`src/rtl/serial_deser_rx.sv`:
```
// Framed serial-to-parallel receiver: start bit, WIDTH data bits, optional even
// parity, stop bit. Samples the line only on bit-strobe (en) cycles.
module serial_deser_rx #(
  parameter int unsigned WIDTH     = 8,
  parameter bit          MSB_FIRST = 1'b1,
  parameter bit          PARITY_EN = 1'b1
) (
  input  logic             clk,
  input  logic             rst,
  input  logic             in_serial,
  input  logic             en,
  output logic [WIDTH-1:0] out_paralelo,
  output logic             valid,
  output logic             erro_paridade,
  output logic             erro_quadro,
  output logic             busy
);

  localparam int unsigned CW = $clog2(WIDTH);

  typedef enum logic [2:0] {
    S_IDLE,
    S_DATA,
    S_PARITY,
    S_STOP,
    S_WAIT_IDLE
  } state_t;

  state_t           state_q, state_d;
  logic [CW-1:0]    cnt_q, cnt_d;
  logic [WIDTH-1:0] shift_q, shift_d;
  logic             par_err_q, par_err_d;
  logic [WIDTH-1:0] out_q, out_d;
  logic             valid_q, valid_d;
  logic             perr_q, perr_d;
  logic             ferr_q, ferr_d;
  logic [WIDTH-1:0] shifted;

  assign shifted = MSB_FIRST ? {shift_q[WIDTH-2:0], in_serial}
                             : {in_serial, shift_q[WIDTH-1:1]};

  always_comb begin
    state_d   = state_q;
    cnt_d     = cnt_q;
    shift_d   = shift_q;
    par_err_d = par_err_q;
    out_d     = out_q;
    valid_d   = 1'b0;
    perr_d    = 1'b0;
    ferr_d    = 1'b0;
    if (en) begin
      unique case (state_q)
        S_IDLE: begin
          if (!in_serial) begin
            state_d   = S_DATA;
            cnt_d     = '0;
            par_err_d = 1'b0;
          end
        end
        S_DATA: begin
          shift_d = shifted;
          cnt_d   = cnt_q + CW'(1);
          if (cnt_q == CW'(WIDTH - 1)) begin
            state_d = PARITY_EN ? S_PARITY : S_STOP;
          end
        end
        S_PARITY: begin
          par_err_d = (^shift_q) ^ in_serial;
          state_d   = S_STOP;
        end
        S_STOP: begin
          if (in_serial) begin
            out_d   = shift_q;
            valid_d = 1'b1;
            perr_d  = PARITY_EN ? par_err_q : 1'b0;
            state_d = S_IDLE;
          end else begin
            ferr_d  = 1'b1;
            state_d = S_WAIT_IDLE;
          end
        end
        S_WAIT_IDLE: begin
          // A held-low break line must not be mistaken for fresh start bits.
          if (in_serial) begin
            state_d = S_IDLE;
          end
        end
        default: state_d = S_IDLE;
      endcase
    end
  end

  always_ff @(posedge clk) begin
    if (rst) begin
      state_q   <= S_IDLE;
      cnt_q     <= '0;
      shift_q   <= '0;
      par_err_q <= 1'b0;
      out_q     <= '0;
      valid_q   <= 1'b0;
      perr_q    <= 1'b0;
      ferr_q    <= 1'b0;
    end else begin
      state_q   <= state_d;
      cnt_q     <= cnt_d;
      shift_q   <= shift_d;
      par_err_q <= par_err_d;
      out_q     <= out_d;
      valid_q   <= valid_d;
      perr_q    <= perr_d;
      ferr_q    <= ferr_d;
    end
  end

  assign out_paralelo  = out_q;
  assign valid         = valid_q;
  assign erro_paridade = perr_q;
  assign erro_quadro   = ferr_q;
  assign busy          = (state_q != S_IDLE);

endmodule

```
`config.mk`:
```
export PLATFORM = ihp-sg13g2
export DESIGN_NAME = serial_deser_rx
export DESIGN_NICKNAME = d
export VERILOG_FILES = /design/src/rtl/serial_deser_rx.sv
export SDC_FILE = /design/constraint.sdc
export NUM_CORES = 1
export LEC_CHECK = 0
export ABC_CLOCK_PERIOD_IN_PS = 2000
export BUFFER_PORTS_ARGS = -buffer_cell sg13g2_buf_4
export CAP_MARGIN = 40
export CELL_PAD_IN_SITES_DETAIL_PLACEMENT = 0
export CELL_PAD_IN_SITES_GLOBAL_PLACEMENT = 2
export CORE_UTILIZATION = 41
export DETAILED_ROUTE_END_ITERATION = 12
export PLACE_DENSITY = 0.87
export SKIP_LAST_GASP = 1
export SYNTH_ARGS = -nofsm -noshare
export SYNTH_HDL_FRONTEND = slang
export SYNTH_SLANG_ARGS = --single-unit
```
`constraint.sdc`:
```
create_clock -name clk -period 2 [get_ports clk]
set_clock_uncertainty 0.05 [all_clocks]
set_input_delay 0 -clock clk [delete_from_list [all_inputs] [get_ports clk]]
set_output_delay 0 -clock clk [all_outputs]
set_load 0.05 [all_outputs]
```
`ihp-sg13g2_excerpts/config.mk`:
```
# Some lines of ihp-sg13g2/config.mk
# A value set with ?= is a default, which the design's own settings replace.
export DONT_USE_CELLS += \
sg13g2_lgcp_1 \
sg13g2_sighold \
sg13g2_slgcp_1 \
sg13g2_dfrbp_2
export IO_PLACER_V ?= Metal2
export IO_PLACER_H ?= Metal3
export CORE_MARGIN ?= 17.5
export PLACE_DENSITY ?= 0.65
export MIN_ROUTING_LAYER    ?= Metal2
export MAX_ROUTING_LAYER    ?= Metal5
```
`ihp-sg13g2_excerpts/tech.lef`:
```
# Some lines of ihp-sg13g2/lef/sg13g2_tech.lef
LAYER Metal2
  TYPE ROUTING ;
  DIRECTION VERTICAL ;
  PITCH 0.48 ;
  WIDTH 0.20 ;
END Metal2
LAYER Metal3
  TYPE ROUTING ;
  DIRECTION HORIZONTAL ;
  PITCH 0.42 ;
  WIDTH 0.20 ;
END Metal3
LAYER Metal4
  TYPE ROUTING ;
  DIRECTION VERTICAL ;
  PITCH 0.48 ;
  WIDTH 0.20 ;
END Metal4
LAYER Metal5
  TYPE ROUTING ;
  DIRECTION HORIZONTAL ;
  PITCH 0.42 ;
  WIDTH 0.20 ;
END Metal5
# Some lines of ihp-sg13g2/lef/sg13g2_stdcell.lef
SITE CoreSite
  CLASS CORE ;
  SIZE 0.48 BY 3.78 ;
END CoreSite
```
`ihp-sg13g2_excerpts/setRC.tcl`:
```
# Some lines of ihp-sg13g2/setRC.tcl
# Resistance in kohm and capacitance in pF, per um of wire. Final timing uses extracted values instead.
set_layer_rc -layer Metal2 -resistance 2.53519E-03 -capacitance 1.69121E-04
set_layer_rc -layer Metal3 -resistance 1.54329E-03 -capacitance 1.82832E-04
set_layer_rc -layer Metal4 -resistance 6.31424E-04 -capacitance 1.66454E-04
set_layer_rc -layer Metal5 -resistance 6.84051E-04 -capacitance 8.57431E-05
set_wire_rc -signal -resistance 2.07259E-03 -capacitance 1.73072E-04
set_wire_rc -clock -resistance 2.48603E-03 -capacitance 1.44812E-04
```
`ihp-sg13g2_excerpts/cells.lib`:
```
/* Excerpt of the cell library that the flow read, with its values unchanged. Cells: for some kinds
   of gate, the type with the most instances after synthesis of run 1. Some cells of the worst setup
   path after layout of run 1 are included. Some of that path's arcs have their delay table, in
   full. Other cells, attributes and tables are omitted. */
/* ihp-sg13g2/lib/sg13g2_stdcell_typ_1p20V_25C.lib */
library (sg13g2_stdcell_typ_1p20V_25C) {
  delay_model : table_lookup;
  capacitive_load_unit (1,pf);
  leakage_power_unit : "1pW";
  time_unit : "1ns";
  voltage_unit : "1V";
  input_threshold_pct_fall : 50;
  input_threshold_pct_rise : 50;
  nom_temperature : 25;
  nom_voltage : 1.2;
  output_threshold_pct_fall : 50;
  output_threshold_pct_rise : 50;
  slew_lower_threshold_pct_fall : 20;
  slew_lower_threshold_pct_rise : 20;
  slew_upper_threshold_pct_fall : 80;
  slew_upper_threshold_pct_rise : 80;
  operating_conditions (sg13g2_stdcell_typ_1p20V_25C) {
    process : 1;
    temperature : 25;
    voltage : 1.2;
  }
  lu_table_template (TIMING_DELAY_7x7ds1) {
    variable_1 : input_net_transition;
    variable_2 : total_output_net_capacitance;
  }
  cell (sg13g2_a21oi_1) {
    area : 9.072;
    cell_leakage_power : 114.477;
    pin (Y) {
      direction : "output";
      function : "!((A1*A2)+B1)";
    }
    pin (A1) {
      direction : "input";
      capacitance : 0.00301392;
      rise_capacitance : 0.00298592;
      fall_capacitance : 0.00304192;
    }
    pin (A2) {
      direction : "input";
      capacitance : 0.00304949;
      rise_capacitance : 0.00309582;
      fall_capacitance : 0.00300316;
    }
    pin (B1) {
      direction : "input";
      capacitance : 0.00287829;
      rise_capacitance : 0.0029488;
      fall_capacitance : 0.00280779;
    }
  }
  cell (sg13g2_buf_1) {
    area : 7.2576;
    pin (X) {
      direction : "output";
      function : "A";
      timing () {
        related_pin : "A";
        timing_sense : positive_unate;
        timing_type : combinational;
        cell_rise (TIMING_DELAY_7x7ds1) {
          index_1 ("0.0186, 0.0966, 0.174, 0.3294, 0.6408, 1.263, 2.5074");
          index_2 ("0.001, 0.0234, 0.039, 0.0648, 0.108, 0.18, 0.3");
          values ( \
            "0.0497009, 0.115315, 0.158891, 0.230819, 0.350969, 0.551218, 0.884669", \
            "0.0829743, 0.149228, 0.192875, 0.26469, 0.385024, 0.585176, 0.91895", \
            "0.103788, 0.170779, 0.214343, 0.286279, 0.406452, 0.606907, 0.940268", \
            "0.132908, 0.202704, 0.246186, 0.317797, 0.437829, 0.63809, 0.971759", \
            "0.172056, 0.249008, 0.292117, 0.363637, 0.483223, 0.683356, 1.01661", \
            "0.224761, 0.315172, 0.358203, 0.429152, 0.5489, 0.747993, 1.08054", \
            "0.295565, 0.406667, 0.45348, 0.525325, 0.64542, 0.845755, 1.1786" \
          );
        }
      }
    }
    pin (A) {
      direction : "input";
      capacitance : 0.00226339;
      rise_capacitance : 0.00229273;
      fall_capacitance : 0.00223405;
    }
  }
  cell (sg13g2_dfrbpq_1) {
    area : 48.9888;
    cell_leakage_power : 510.516;
    pin (Q) {
      direction : "output";
      function : "IQ";
      timing () {
        related_pin : "CLK";
        timing_sense : non_unate;
        timing_type : rising_edge;
        cell_rise (TIMING_DELAY_7x7ds1) {
          index_1 ("0.0186, 0.0966, 0.174, 0.3294, 0.6408, 1.263, 2.5074");
          index_2 ("0.001, 0.0234, 0.039, 0.0648, 0.108, 0.18, 0.3");
          values ( \
            "0.156312, 0.221556, 0.264872, 0.336742, 0.456284, 0.655461, 0.98727", \
            "0.193883, 0.259702, 0.303134, 0.374646, 0.494267, 0.693571, 1.02603", \
            "0.219552, 0.28525, 0.328671, 0.400172, 0.519756, 0.718981, 1.05283", \
            "0.258003, 0.323679, 0.367198, 0.438686, 0.558207, 0.75734, 1.0894", \
            "0.313349, 0.378983, 0.422406, 0.494019, 0.613563, 0.812697, 1.14462", \
            "0.389671, 0.455303, 0.498808, 0.570266, 0.689911, 0.889149, 1.22102", \
            "0.492522, 0.55849, 0.601935, 0.673454, 0.793027, 0.992345, 1.32417" \
          );
        }
      }
    }
    pin (CLK) {
      direction : "input";
      capacitance : 0.00276968;
      rise_capacitance : 0.00296935;
      fall_capacitance : 0.00253673;
    }
    pin (D) {
      direction : "input";
      capacitance : 0.00141962;
      rise_capacitance : 0.00140953;
      fall_capacitance : 0.00142972;
    }
    pin (RESET_B) {
      direction : "input";
      capacitance : 0.00508666;
      rise_capacitance : 0.00509659;
      fall_capacitance : 0.00507838;
    }
    ff (IQ,IQN) {
      clear : "RESET_B'";
      clocked_on : "CLK";
      next_state : "D";
    }
  }
  cell (sg13g2_nand2_1) {
    area : 7.2576;
    cell_leakage_power : 81.2456;
    pin (Y) {
      direction : "output";
      function : "!(A*B)";
    }
    pin (A) {
      direction : "input";
      capacitance : 0.00288593;
      rise_capacitance : 0.00292764;
      fall_capacitance : 0.00284422;
    }
    pin (B) {
      direction : "input";
      capacitance : 0.00297812;
      rise_capacitance : 0.00309603;
      fall_capacitance : 0.0028602;
    }
  }
  cell (sg13g2_nand2_2) {
    area : 10.8864;
    pin (Y) {
      direction : "output";
      function : "!(A*B)";
      timing () {
        related_pin : "A";
        timing_sense : negative_unate;
        timing_type : combinational;
        cell_fall (TIMING_DELAY_7x7ds1) {
          index_1 ("0.0186, 0.0966, 0.174, 0.3294, 0.6408, 1.263, 2.5074");
          index_2 ("0.001, 0.0468, 0.078, 0.1296, 0.216, 0.36, 0.6");
          values ( \
            "0.027759, 0.128487, 0.194985, 0.3049, 0.488909, 0.795165, 1.30555", \
            "0.0486642, 0.169885, 0.237191, 0.347275, 0.531201, 0.837848, 1.34838", \
            "0.0604594, 0.205843, 0.277278, 0.388975, 0.572965, 0.879277, 1.39052", \
            "0.0763355, 0.262417, 0.345925, 0.467489, 0.655471, 0.962134, 1.4726", \
            "0.099341, 0.346731, 0.452737, 0.598365, 0.809961, 1.12933, 1.64114", \
            "0.131764, 0.467953, 0.607116, 0.796369, 1.05556, 1.42464, 1.97195", \
            "0.178595, 0.631576, 0.82412, 1.07624, 1.41814, 1.88283, 2.53313" \
          );
        }
      }
    }
    pin (A) {
      direction : "input";
      capacitance : 0.00559162;
      rise_capacitance : 0.00568422;
      fall_capacitance : 0.00549903;
    }
    pin (B) {
      direction : "input";
      capacitance : 0.00571313;
      rise_capacitance : 0.00595231;
      fall_capacitance : 0.00547395;
    }
  }
}
```
* The excerpt's cells in the synthesized netlist of run 1 *
instances and area
  library cell                   count  area of all instances (um2)
  nand2_1                        34     246.8
  dfrbpq_1                       26     1273.7
  a21oi_1                        20     181.4
  buf_1                          3      21.8
  nand2_2                        2      21.8
  types not in the excerpt (22)  55     596.9
  total                          140    2342.4

* Slew, load and delay along the final worst setup path of run 1 *
Loads are pin plus wire capacitance. Wire resistance can move a delay away from a plain table lookup.

start of the path
  path kind = reg-to-reg
  clock arrival at the launching flip-flop = 0.1973 ns

arc by arc
  library cell  pins      transitions   input wire delay (ns)  input transition (ns)  fanout  output load (pF)  arc delay (ns)  output arrival (ns)
  dfrbpq_1      CLK to Q  rise to rise  0.0000                 0.0490                 6       0.0276            0.2480          0.4453
  buf_1         A to X    rise to rise  0.0002                 0.1178                 7       0.0309            0.1759          0.6214
  nand2_2       A to Y    rise to fall  0.0005                 0.1321                 2       0.0097            0.0791          0.7011
  nor3_2        C to Y    fall to rise  0.0000                 0.0577                 2       0.0121            0.1088          0.8099
  buf_1         A to X    rise to rise  0.0002                 0.1167                 8       0.0341            0.1845          0.9946
  nand2_1       B to Y    rise to fall  0.0002                 0.1447                 1       0.0036            0.0821          1.0769
  a21oi_1       A1 to Y   fall to rise  0.0000                 0.0466                 1       0.0049            0.0795          1.1564

end of the path
  arrival = 1.1564 ns
  required time = 2.0211 ns
  slack = 0.8647 ns

==> metrics, run 1 <==
Post-CTS Hold Fix Bufs 2; Setup TNS 0 ns; commonest non-fill, non-tap cell in the layout nand2_1; clock transition at the registers of the reported paths 0.05 ns; Max Clk Rate 0.8808 GHz; register area 1274 um^2; initial antenna violation count 0; dpl hpwl 2833 um; Chip Width 110.6 um; biggest area consumer among synthesized cells dfrbpq_1; Post-DRT Antenna Nets 0; die height 110.6 um; post-synthesis instance total 140; VDD IR max 6.512 mV; Slew Viols, Final 0; largest net degree at the start of global routing 9; Seq pwr share 0.729; most frequent CP cell buf_1; sequential area share after synthesis 0.5438; Worst Tran Pin Value 0.2450 ns; per-cell routed wire length 18.81 um; Buffers on Ports 15; GRT busiest layer Metal2; crit path time final 1.135 ns; Switching Fraction 0.1556; Synth area leaders dfrbpq_1 54%, nand2_1 11%, a21oi_1 7.7%, xnor2_1 4.3%, nor2_1 2.2%; post-synth cell types 27; Cell Int Power 824.6 uW; DRC errors left 0; Metal4 usage 0; P&R area growth vs syn 20.84%; run status finished, final reports clean; CP cell instances buf_1 > nand2_2 > nor3_2 > buf_1 > nand2_1 > a21oi_1; routed wire length 3592 um; WS Path Type reg2reg; flops & latches, synth 26; Setup WS pre-CTS 0.8647 ns; RSZ-0062 raised after global routing no; CTS Buffer Depth 2; first drt pass iteration count 4; Final Hold Violating Endpoints 0; Starting Density 0.4356; area taken by multi-input logic gates 952.6 um^2; initial DRC count 33; clock latency on the worst-skew pair 0.20 ns; final setup vio count 0; Well Taps 0; Comb pwr share 0.058; Synth Cell Area 2342 um^2; Slowest-stage cell, CP dfrbpq_1; Syn Area/Cell 16.73 um^2; CORE AREA 5378 um^2; pins over their fanout limit 0; slew margin rel. 0.9023; switching power 152.0 uW; HP Class in2reg; Leak 0.1696 uW; Total GRT Usage 0.04511; GPL Wtd Cong 0.4445; IO Count 16; Nets 195; commonest non-fill, non-tap cells in the layout 34 x nand2_1, 26 x dfrbpq_1, 26 x tiehi, 20 x a21oi_1, 20 x buf_4; Req. time, crit path 2.02 ns; Tcrit/Tclk final 0.5676; slowest stage delay, CP 0.25 ns; Syn. warnings 1; Post-CTS Resized 0; row count 19; H-Tree Depth 2; clock sinks 26; Setup WS post-layout 0.8647 ns; total gr overflow 0; crit path DAT 1.16 ns; Die Footprint 12230 um^2; GR Layer Usage Metal2 0.1064; Total Power 976.8 uW; Metal3 Track Usage GR 0.07746; Via density 5.257; CTS tree built; fillers 321; vias in the first global route 1082; max-cap violations 0; Clock power frac 0.213; antenna cell count 0; vias 1004; critical-path maximum fanout 8; first-pass GRT wire length 6134 um; Critical Path Start Type flip-flop; share of layout cells above drive strength 1 0.1361; CP Capture Type flip-flop; P per Cell Area 345.1 nW/um^2; top-area cell type share of the netlist area 0.5438; setup repair bufs after CTS 0; clk root buf buf_4; TritonCTS buffer count 5
cell type report:
| type | instances | area share |
|---|---|---|
| clock buffers | 5 | 0.02564 |
| multi-input cells | 103 | 0.3365 |
| inverters | 3 | 0.005769 |
| clock inverters | 2 | 0.003846 |
| tie cells | 26 | 0.06667 |
| repair buffers | 26 | 0.1115 |
| flip-flops and latches | 26 | 0.4500 |
layer usage:
layer / wire length, um / vias to the layer above / share of wire
Metal5: 0 / - / 0
Metal4: 22 / 0 / 0.0061
Metal3: 1757 / 6 / 0.49
Metal2: 1813 / 437 / 0.50
Metal1: - / 561 / -
kinds of logic (layout without fill, tap and decap cells):
logic type,count (synthesis),count (layout),share of synthesized area
xor+xnor,8,8,0.04957
simple gates,69,69,0.2517
buf+inv,10,36,0.04648
compound gates,26,26,0.1053
other cells,1,26,0.003098
flops,26,26,0.5438
critical path, delay by kind of cell (launching register included):
family                 cells  cell delay (ns)
buffers and inverters      2             0.36
and+or+nand+nor            3             0.27
DFF                        1             0.25
AOI/OAI and AO/OA          1             0.08
final timing paths:
kind / startpoint / to / cells past startpoint / slack, ns
min reg2reg: par_err_q / erro_paridade / 2 / 0.24
min: en / cnt_q[2] / 4 / 0.04
max reg2reg: state_q[0] / shift_q[1] / 6 / 0.86
max: state_q[0] / shift_q[1] / 6 / 0.86
through the flow:
| step | hold slack (ns) | util | std cells | cell area, um^2 |
|---|---|---|---|---|
| 5_1_grt | 0.03930 | 0.5263 | 191 | 2830 |
| 3_3_place_gp | 0.1087 | 0.5047 | 182 | 2714 |
| 3_5_place_dp | 0.1105 | 0.5047 | 182 | 2714 |
| 6_report | 0.03505 | 0.5263 | 191 | 2830 |
| 4_1_cts | 0.03420 | 0.5263 | 191 | 2830 |
| 2_1_floorplan | 0.01073 | - | 165 | 2524 |
state kept, by name, summed over array words and instances, names as in the netlist:
signal         count
out_paralelo       8
shift_q            8
cnt_q              3
state_q            3
erro_paridade      1
erro_quadro        1
par_err_q          1
valid              1
synthesized netlist by cell type:
library cell / n
a21oi_1: 20
a221oi_1: 2
and3_1: 1
buf_1: 3
buf_2: 1
buf_4: 1
buf_8: 2
dfrbpq_1: 26
inv_1: 3
nand2_1: 34
nand2_2: 2
nand2b_1: 4
nand3_1: 5
nand3b_1: 2
nand4_1: 1
nor2_1: 7
nor2_2: 1
nor2b_1: 5
nor2b_2: 1
nor3_1: 2
nor3_2: 2
nor4_1: 1
o21ai_1: 4
or2_1: 1
tiehi: 1
xnor2_1: 7
xor2_1: 1
power groups by stage:
stage	clock network (uW)	registers (uW)	logic [uW]
5_1_grt	235	712	64.2
6_report	208	712	56.7
4_1_cts	217	712	56.2
3_3_place_gp	0	722	53.7
2_1_floorplan	0	721	42.8
3_5_place_dp	0	722	53.7
(Power assumes the default switching activity.)
==> run 2, diff against run 1 <==
- ABC_CLOCK_PERIOD_IN_PS: 2000 -> 1100
- CORE_UTILIZATION: 41 -> 38
- PLACE_DENSITY: 0.87 -> 0.82
- clock period: 2 -> 1.1 ns (I/O delays scaled with it)
==> run 2 against run 1 <==
  * Combinational power rose by 96%
  * Via count increased by 0.30%
  * Sequential cell count is the same
  * Critical path depth increased by 1
  * Power grew 82%
  * Sequential share of layout area decreased by 1.0 points
  * Hold slack improved by 0.21 ns
  * Die area is 5.4% higher
  * Register-to-register slack got worse by 0.74 ns
==> metrics, run 2 (synthesized netlist as in run 1, its figures left out) <==
Metal4 usage 0 (unchanged); reg-to-reg endpoint out_paralelo[0]; commonest non-fill, non-tap cell in the layout nand2_1; dpl hpwl 2813 um (-0.73%); clock transition at the registers of the reported paths 0.04 ns (about the same); r2r worst-path depth 6 (unchanged); Total GRT Usage 0.04340 (-0.001716); IO Count 16 (unchanged); Buffers on Ports 15 (unchanged); vias in the first global route 1043 (-3.6%); clk root buf buf_4; Comb pwr share 0.062 (+0.004); Worst Tran Pin Value 0.1564 ns (-0.08857 ns); Metal3 Track Usage GR 0.07051 (-0.006954); crit path time final 1.001 ns; clock sinks 26 (unchanged); vias 1007 (+0.30%); critical path endpoint out_paralelo[0]; Die Footprint 12880 um^2 (+5.4%); first drt pass iteration count 4 (unchanged); P&R area growth vs syn 23.78%; CP Capture Type flip-flop; Clock power frac 0.210 (-0.003); critical-path maximum fanout 8 (unchanged); final setup vio count 0 (unchanged); GR Layer Usage Metal2 0.1073 (+0.0008519); fillers 352 (+9.7%); HP Class reg2reg; routed wire length 3687 um (+2.6%); share of layout cells above drive strength 1 0.1582 (+0.02204); max-cap violations 0 (unchanged); Critical Path Start en; CP cell instances dlygate4sd3_1 > buf_4 > nor2b_2 > nand4_1 > buf_2 > nand2_1 > a21oi_1; Cell Int Power 1506 uW (+83%); clock latency on the worst-skew pair 0.20 ns (about the same); Tcrit/Tclk final 0.9098; Starting Density 0.3960 (-0.03955); die height 113.5 um (+2.6%); Via density 5.138 (-2.3%); Post-DRT Antenna Nets 0 (unchanged); slowest stage delay, CP 0.35 ns (+0.10 ns); CORE AREA 5915 um^2 (+10%); Req. time, crit path 1.13 ns (-0.89 ns); crit path DAT 1.03 ns (-0.13 ns); pins over their fanout limit 0 (unchanged); reg-to-reg slack, setup 0.12 ns (-0.74 ns); buffers and inverters on the worst path 3 (+1); per-cell routed wire length 18.81 um (about the same); CTS Buffer Depth 2 (unchanged); Final Non-Filler Cells 196 (+2.6%); Leak 0.2011 uW (+19%); slew margin rel. 0.9376 (+0.03532); first-pass GRT wire length 6026 um (-1.8%); WHS 0.2409 ns (+0.2059 ns); largest net degree at the start of global routing 9 (unchanged); Slew Viols, Final 0 (unchanged); P per Cell Area 614.7 nW/um^2 (+78%); GPL Wtd Cong 0.4416 (-0.65%); Nets 200 (+2.6%); DRC errors left 0 (unchanged); row count 20 (+1); GRT busiest layer Metal2; initial antenna violation count 0 (unchanged); commonest non-fill, non-tap cells in the layout 34 x nand2_1, 26 x tiehi, 25 x dfrbpq_1, 20 x a21oi_1, 20 x buf_4; Switching Fraction 0.1549 (-0.0007641); Inst Count DP 183 (+0.55%); Seq pwr share 0.728 (about the same); antenna cell count 0 (unchanged); Worst path depth 7 (+1); worst r2r src state_q[2]; Chip Width 113.5 um (+2.6%); Max Clk Rate 0.9992 GHz; run status finished, final reports clean; VDD IR max 5.625 mV (-14%); H-Tree Depth 2 (unchanged); Top delay family on crit path buffers and inverters; switching power 276.0 uW (+82%); total gr overflow 0 (unchanged); Final Hold Violating Endpoints 0 (unchanged); initial DRC count 44 (+33%); TritonCTS buffer count 5 (unchanged); Critical Path Start Type input pin; CTS tree built; Slowest-stage cell, CP dlygate4sd3_1; WS Path Type in2reg; Well Taps 0 (unchanged)
## run 2: worst min-delay path by stage
stage          depth (start not counted)            end  startpoint  slack [ns]
5_1_grt                                3     shift_q[7]         rst        0.26
3_5_place_dp                           2     shift_q[2]         rst        0.11
6_report                               2  erro_paridade   par_err_q        0.24
3_3_place_gp                           2     shift_q[2]         rst        0.11
2_1_floorplan                          1    erro_quadro   in_serial        0.01
4_1_cts                                2  erro_paridade   par_err_q        0.24
## run 2: layout make-up
type                            instances  area, um^2  share of cell area
Tie cell                               26       188.7             0.06508
Clock buffer                            5       72.58             0.02503
Multi-Input combinational cell        103       952.6              0.3285
Clock inverter                          2       10.89            0.003755
Inverter                                3       16.33            0.005632
Sequential cell                        26        1276              0.4399
Timing Repair Buffer                   31       382.8              0.1320
## run 2: tightest hold or removal path, cell delays in order, from the launching register on
cell,delay (ns)
dfrbpq_1,0.18
nand2b_1,0.05
nor2_1,0.03
## run 2: metal layers
metal | up-vias | wire length, um
Metal4 | 0 | 28
Metal3 | 8 | 1634
Metal2 | 427 | 2024
Metal5 | - | 0
Metal1 | 572 | -
## run 2: repair_timing
| item | CTS | global route |
|---|---|---|
| resized for setup | 0 | 3 |
| endpoints found under the setup margin | 0 | 11 |
| endpoints found under the hold margin | 10 | 0 |
| hold buffers | 3 | 0 |
| setup buffers | 0 | 3 |
## run 2: power groups by stage
stage | clock network, uW | logic, uW | registers, uW
after global routing | 431 | 123 | 1290
after global placement | 0 | 98.3 | 1310
after floorplan | 0 | 77.8 | 1310
final | 375 | 111 | 1300
after detailed placement | 0 | 99.0 | 1310
after CTS | 394 | 106 | 1290
## run 2: through the flow
stage | setup TNS, ns | setup slack [ns] | util | instance area, um^2 | total power [uW]
floorplan | 0 | 0.1877 | - | 2524 | 1389
global placement | 0 | 0.07530 | 0.4604 | 2723 | 1412
detailed placement | 0 | 0.09159 | 0.4604 | 2723 | 1413
CTS | 0 | 0.03762 | 0.4828 | 2856 | 1795
global route | -0.004384 | -0.004384 | 0.4902 | 2899 | 1848
finish | 0 | 0.09919 | 0.4902 | 2899 | 1782
==> run 3, diff against run 2 <==
--- a/config.mk
+++ b/config.mk
@@ -7,5 +7,5 @@
 export LEC_CHECK = 0
 export ABC_CLOCK_PERIOD_IN_PS = 1100
-export BUFFER_PORTS_ARGS = -buffer_cell sg13g2_buf_4
+export BUFFER_PORTS_ARGS = -buffer_cell sg13g2_buf_1
 export CAP_MARGIN = 40
 export CELL_PAD_IN_SITES_DETAIL_PLACEMENT = 0
==> constraint.sdc (replaced) <==
create_clock -name clk -period 1.1 [get_ports clk]
set_clock_uncertainty 0.05 [all_clocks]
set_input_delay 0.055 -clock clk [delete_from_list [all_inputs] [get_ports clk]]
set_output_delay 0.055 -clock clk [all_outputs]
set_load 0.05 [all_outputs]
==> run 3 against run 2 <==
  * Register-to-register slack worse by 0.04 ns
  * Fmax down 1.7%
  * Die area unchanged
  * Utilization down 2.6 points
  * Largest power group unchanged
  * Global-route usage about the same
  * Setup slack worse by 0.017 ns
  * First-iteration DRC count down 23%
==> metrics, run 3 (synthesized netlist as in run 1, its figures left out) <==
run status finished, final reports clean; clock transition at the registers of the reported paths 0.05 ns (about the same); slowest stage delay, CP 0.26 ns (-0.09 ns); Leak 0.2032 uW (+1.0%); max-cap violations 0 (unchanged); TritonCTS buffer count 5 (unchanged); Via density 5.258 (+2.3%); Post-CTS Resized 0 (unchanged); initial antenna violation count 0 (unchanged); vias in the first global route 1095 (+5.0%); Final Hold Violating Endpoints 0 (unchanged); clk root buf buf_4; Slew Viols, Final 0 (unchanged); CORE AREA 5915 um^2 (unchanged); routed wire length 3512 um (-4.7%); Critical Path Start Type flip-flop; crit path DAT 1.05 ns (+0.02 ns); share of layout cells above drive strength 1 0.07732 (-0.08084); Slowest-stage cell, CP dfrbpq_1; CTS tree built; die height 113.5 um (unchanged); antenna cell count 0 (unchanged); Chip Width 113.5 um (unchanged); per-cell routed wire length 18.10 um (-3.8%); Die Footprint 12880 um^2 (unchanged); Total GRT Usage 0.04291 (-0.0004885); Setup TNS 0 ns (unchanged); first-pass GRT wire length 6004 um (-0.37%); Well Taps 0 (unchanged); Tcrit/Tclk final 0.9255 (+0.01566); Buffers on Ports 15 (unchanged); first drt pass iteration count 4 (unchanged); critical-path maximum fanout 8 (unchanged); Nets 198 (-1.0%); slew margin rel. 0.9111 (-0.02649); largest net degree at the start of global routing 9 (unchanged); H-Tree Depth 2 (unchanged); Worst Tran Pin Value 0.2228 ns (+0.06642 ns); VDD IR max 3.649 mV (-35%); RSZ-0062 raised after global routing no; clock sinks 26 (unchanged); WHS 0.05535 ns (-0.1856 ns); clock latency on the worst-skew pair 0.20 ns (about the same); Max Clk Rate 0.9823 GHz (-1.7%); P per Cell Area 641.9 nW/um^2 (+4.4%); Post-DRT Antenna Nets 0 (unchanged); crit path time final 1.018 ns (+0.01723 ns); dpl hpwl 2762 um (-1.8%); CP cell instances nor2_2 > nand3_1 > nor2b_1 > a221oi_1 > nor2_1; IO Count 16 (unchanged); fillers 375 (+6.5%); HP Class in2reg; commonest non-fill, non-tap cells in the layout 34 x nand2_1, 26 x dfrbpq_1, 26 x tiehi, 25 x buf_1, 20 x a21oi_1; setup repair bufs after CTS 0 (unchanged); pins over their fanout limit 0 (unchanged); Post-CTS Hold Fix Bufs 0 (-3); CTS Buffer Depth 2 (unchanged); Total Power 1763 uW (-1.1%); commonest non-fill, non-tap cell in the layout nand2_1; final setup vio count 0 (unchanged); Top delay family on crit path simple AND/OR/NAND/NOR gates; Req. time, crit path 1.13 ns (about the same); total gr overflow 0 (unchanged); initial DRC count 34 (-23%); CP Capture Type flip-flop; Starting Density 0.3960 (unchanged); P&R area growth vs syn 17.27%; row count 20 (unchanged); DRC errors left 0 (unchanged); buffers and inverters on the worst path 0 (-3); WS Path Type reg2reg; vias 1020 (+1.3%); GPL Wtd Cong 0.4387 (-0.66%)
==> run 3: power by group <==
group	internal (uW)	switching [uW]	total, uW
clock network	173	198	372
logic	32.4	62.6	95.1
registers	1290	10.5	1300
total	1490	271	1760
==> run 3: routing by layer <==
layer | up-vias | GRT usage | routed length (um)
Metal1 | 566 | - | -
Metal2 | 438 | 0.1005 | 1778
Metal3 | 16 | 0.07394 | 1660
Metal4 | 0 | 0 | 72
Metal5 | - | 0 | 0
==> run 3: worst paths after layout <==
path | from | to | slack [ns] | depth (start not counted)
max | state_q[1] | state_q[1] | 0.08 | 5
min | rst | state_q[0] | 0.06 | 2
max reg2reg | state_q[1] | state_q[1] | 0.08 | 5
min reg2reg | par_err_q | erro_paridade | 0.24 | 2
==> run 3: layout make-up <==
class                      instances  area (um^2)  area share
sequential                        26         1274      0.4637
clock buffer                       5        72.58     0.02642
tie                               26        188.7     0.06869
clock inverter                     2        10.89    0.003963
inverter                           3        16.33    0.005945
timing repair buffer              29        232.2     0.08454
multi-input combinational        103        952.6      0.3468
==> run 3: worst reg2reg max path: stages (launching register included) <==
cell,delay [ns]
dfrbpq_1,0.26
nor2_2,0.15
nand3_1,0.13
nor2b_1,0.10
a221oi_1,0.16
nor2_1,0.06
==> run 3: metrics by stage <==
stage,area (um^2),std cells,setup WS [ns],utilization
floorplan,2524,165,0.1877,-
global placement,2640,186,0.07760,0.4463
detailed placement,2640,186,0.08806,0.4463
CTS,2723,193,0.07351,0.4604
global route,2747,194,0.001665,0.4644
finish,2747,194,0.08197,0.4644
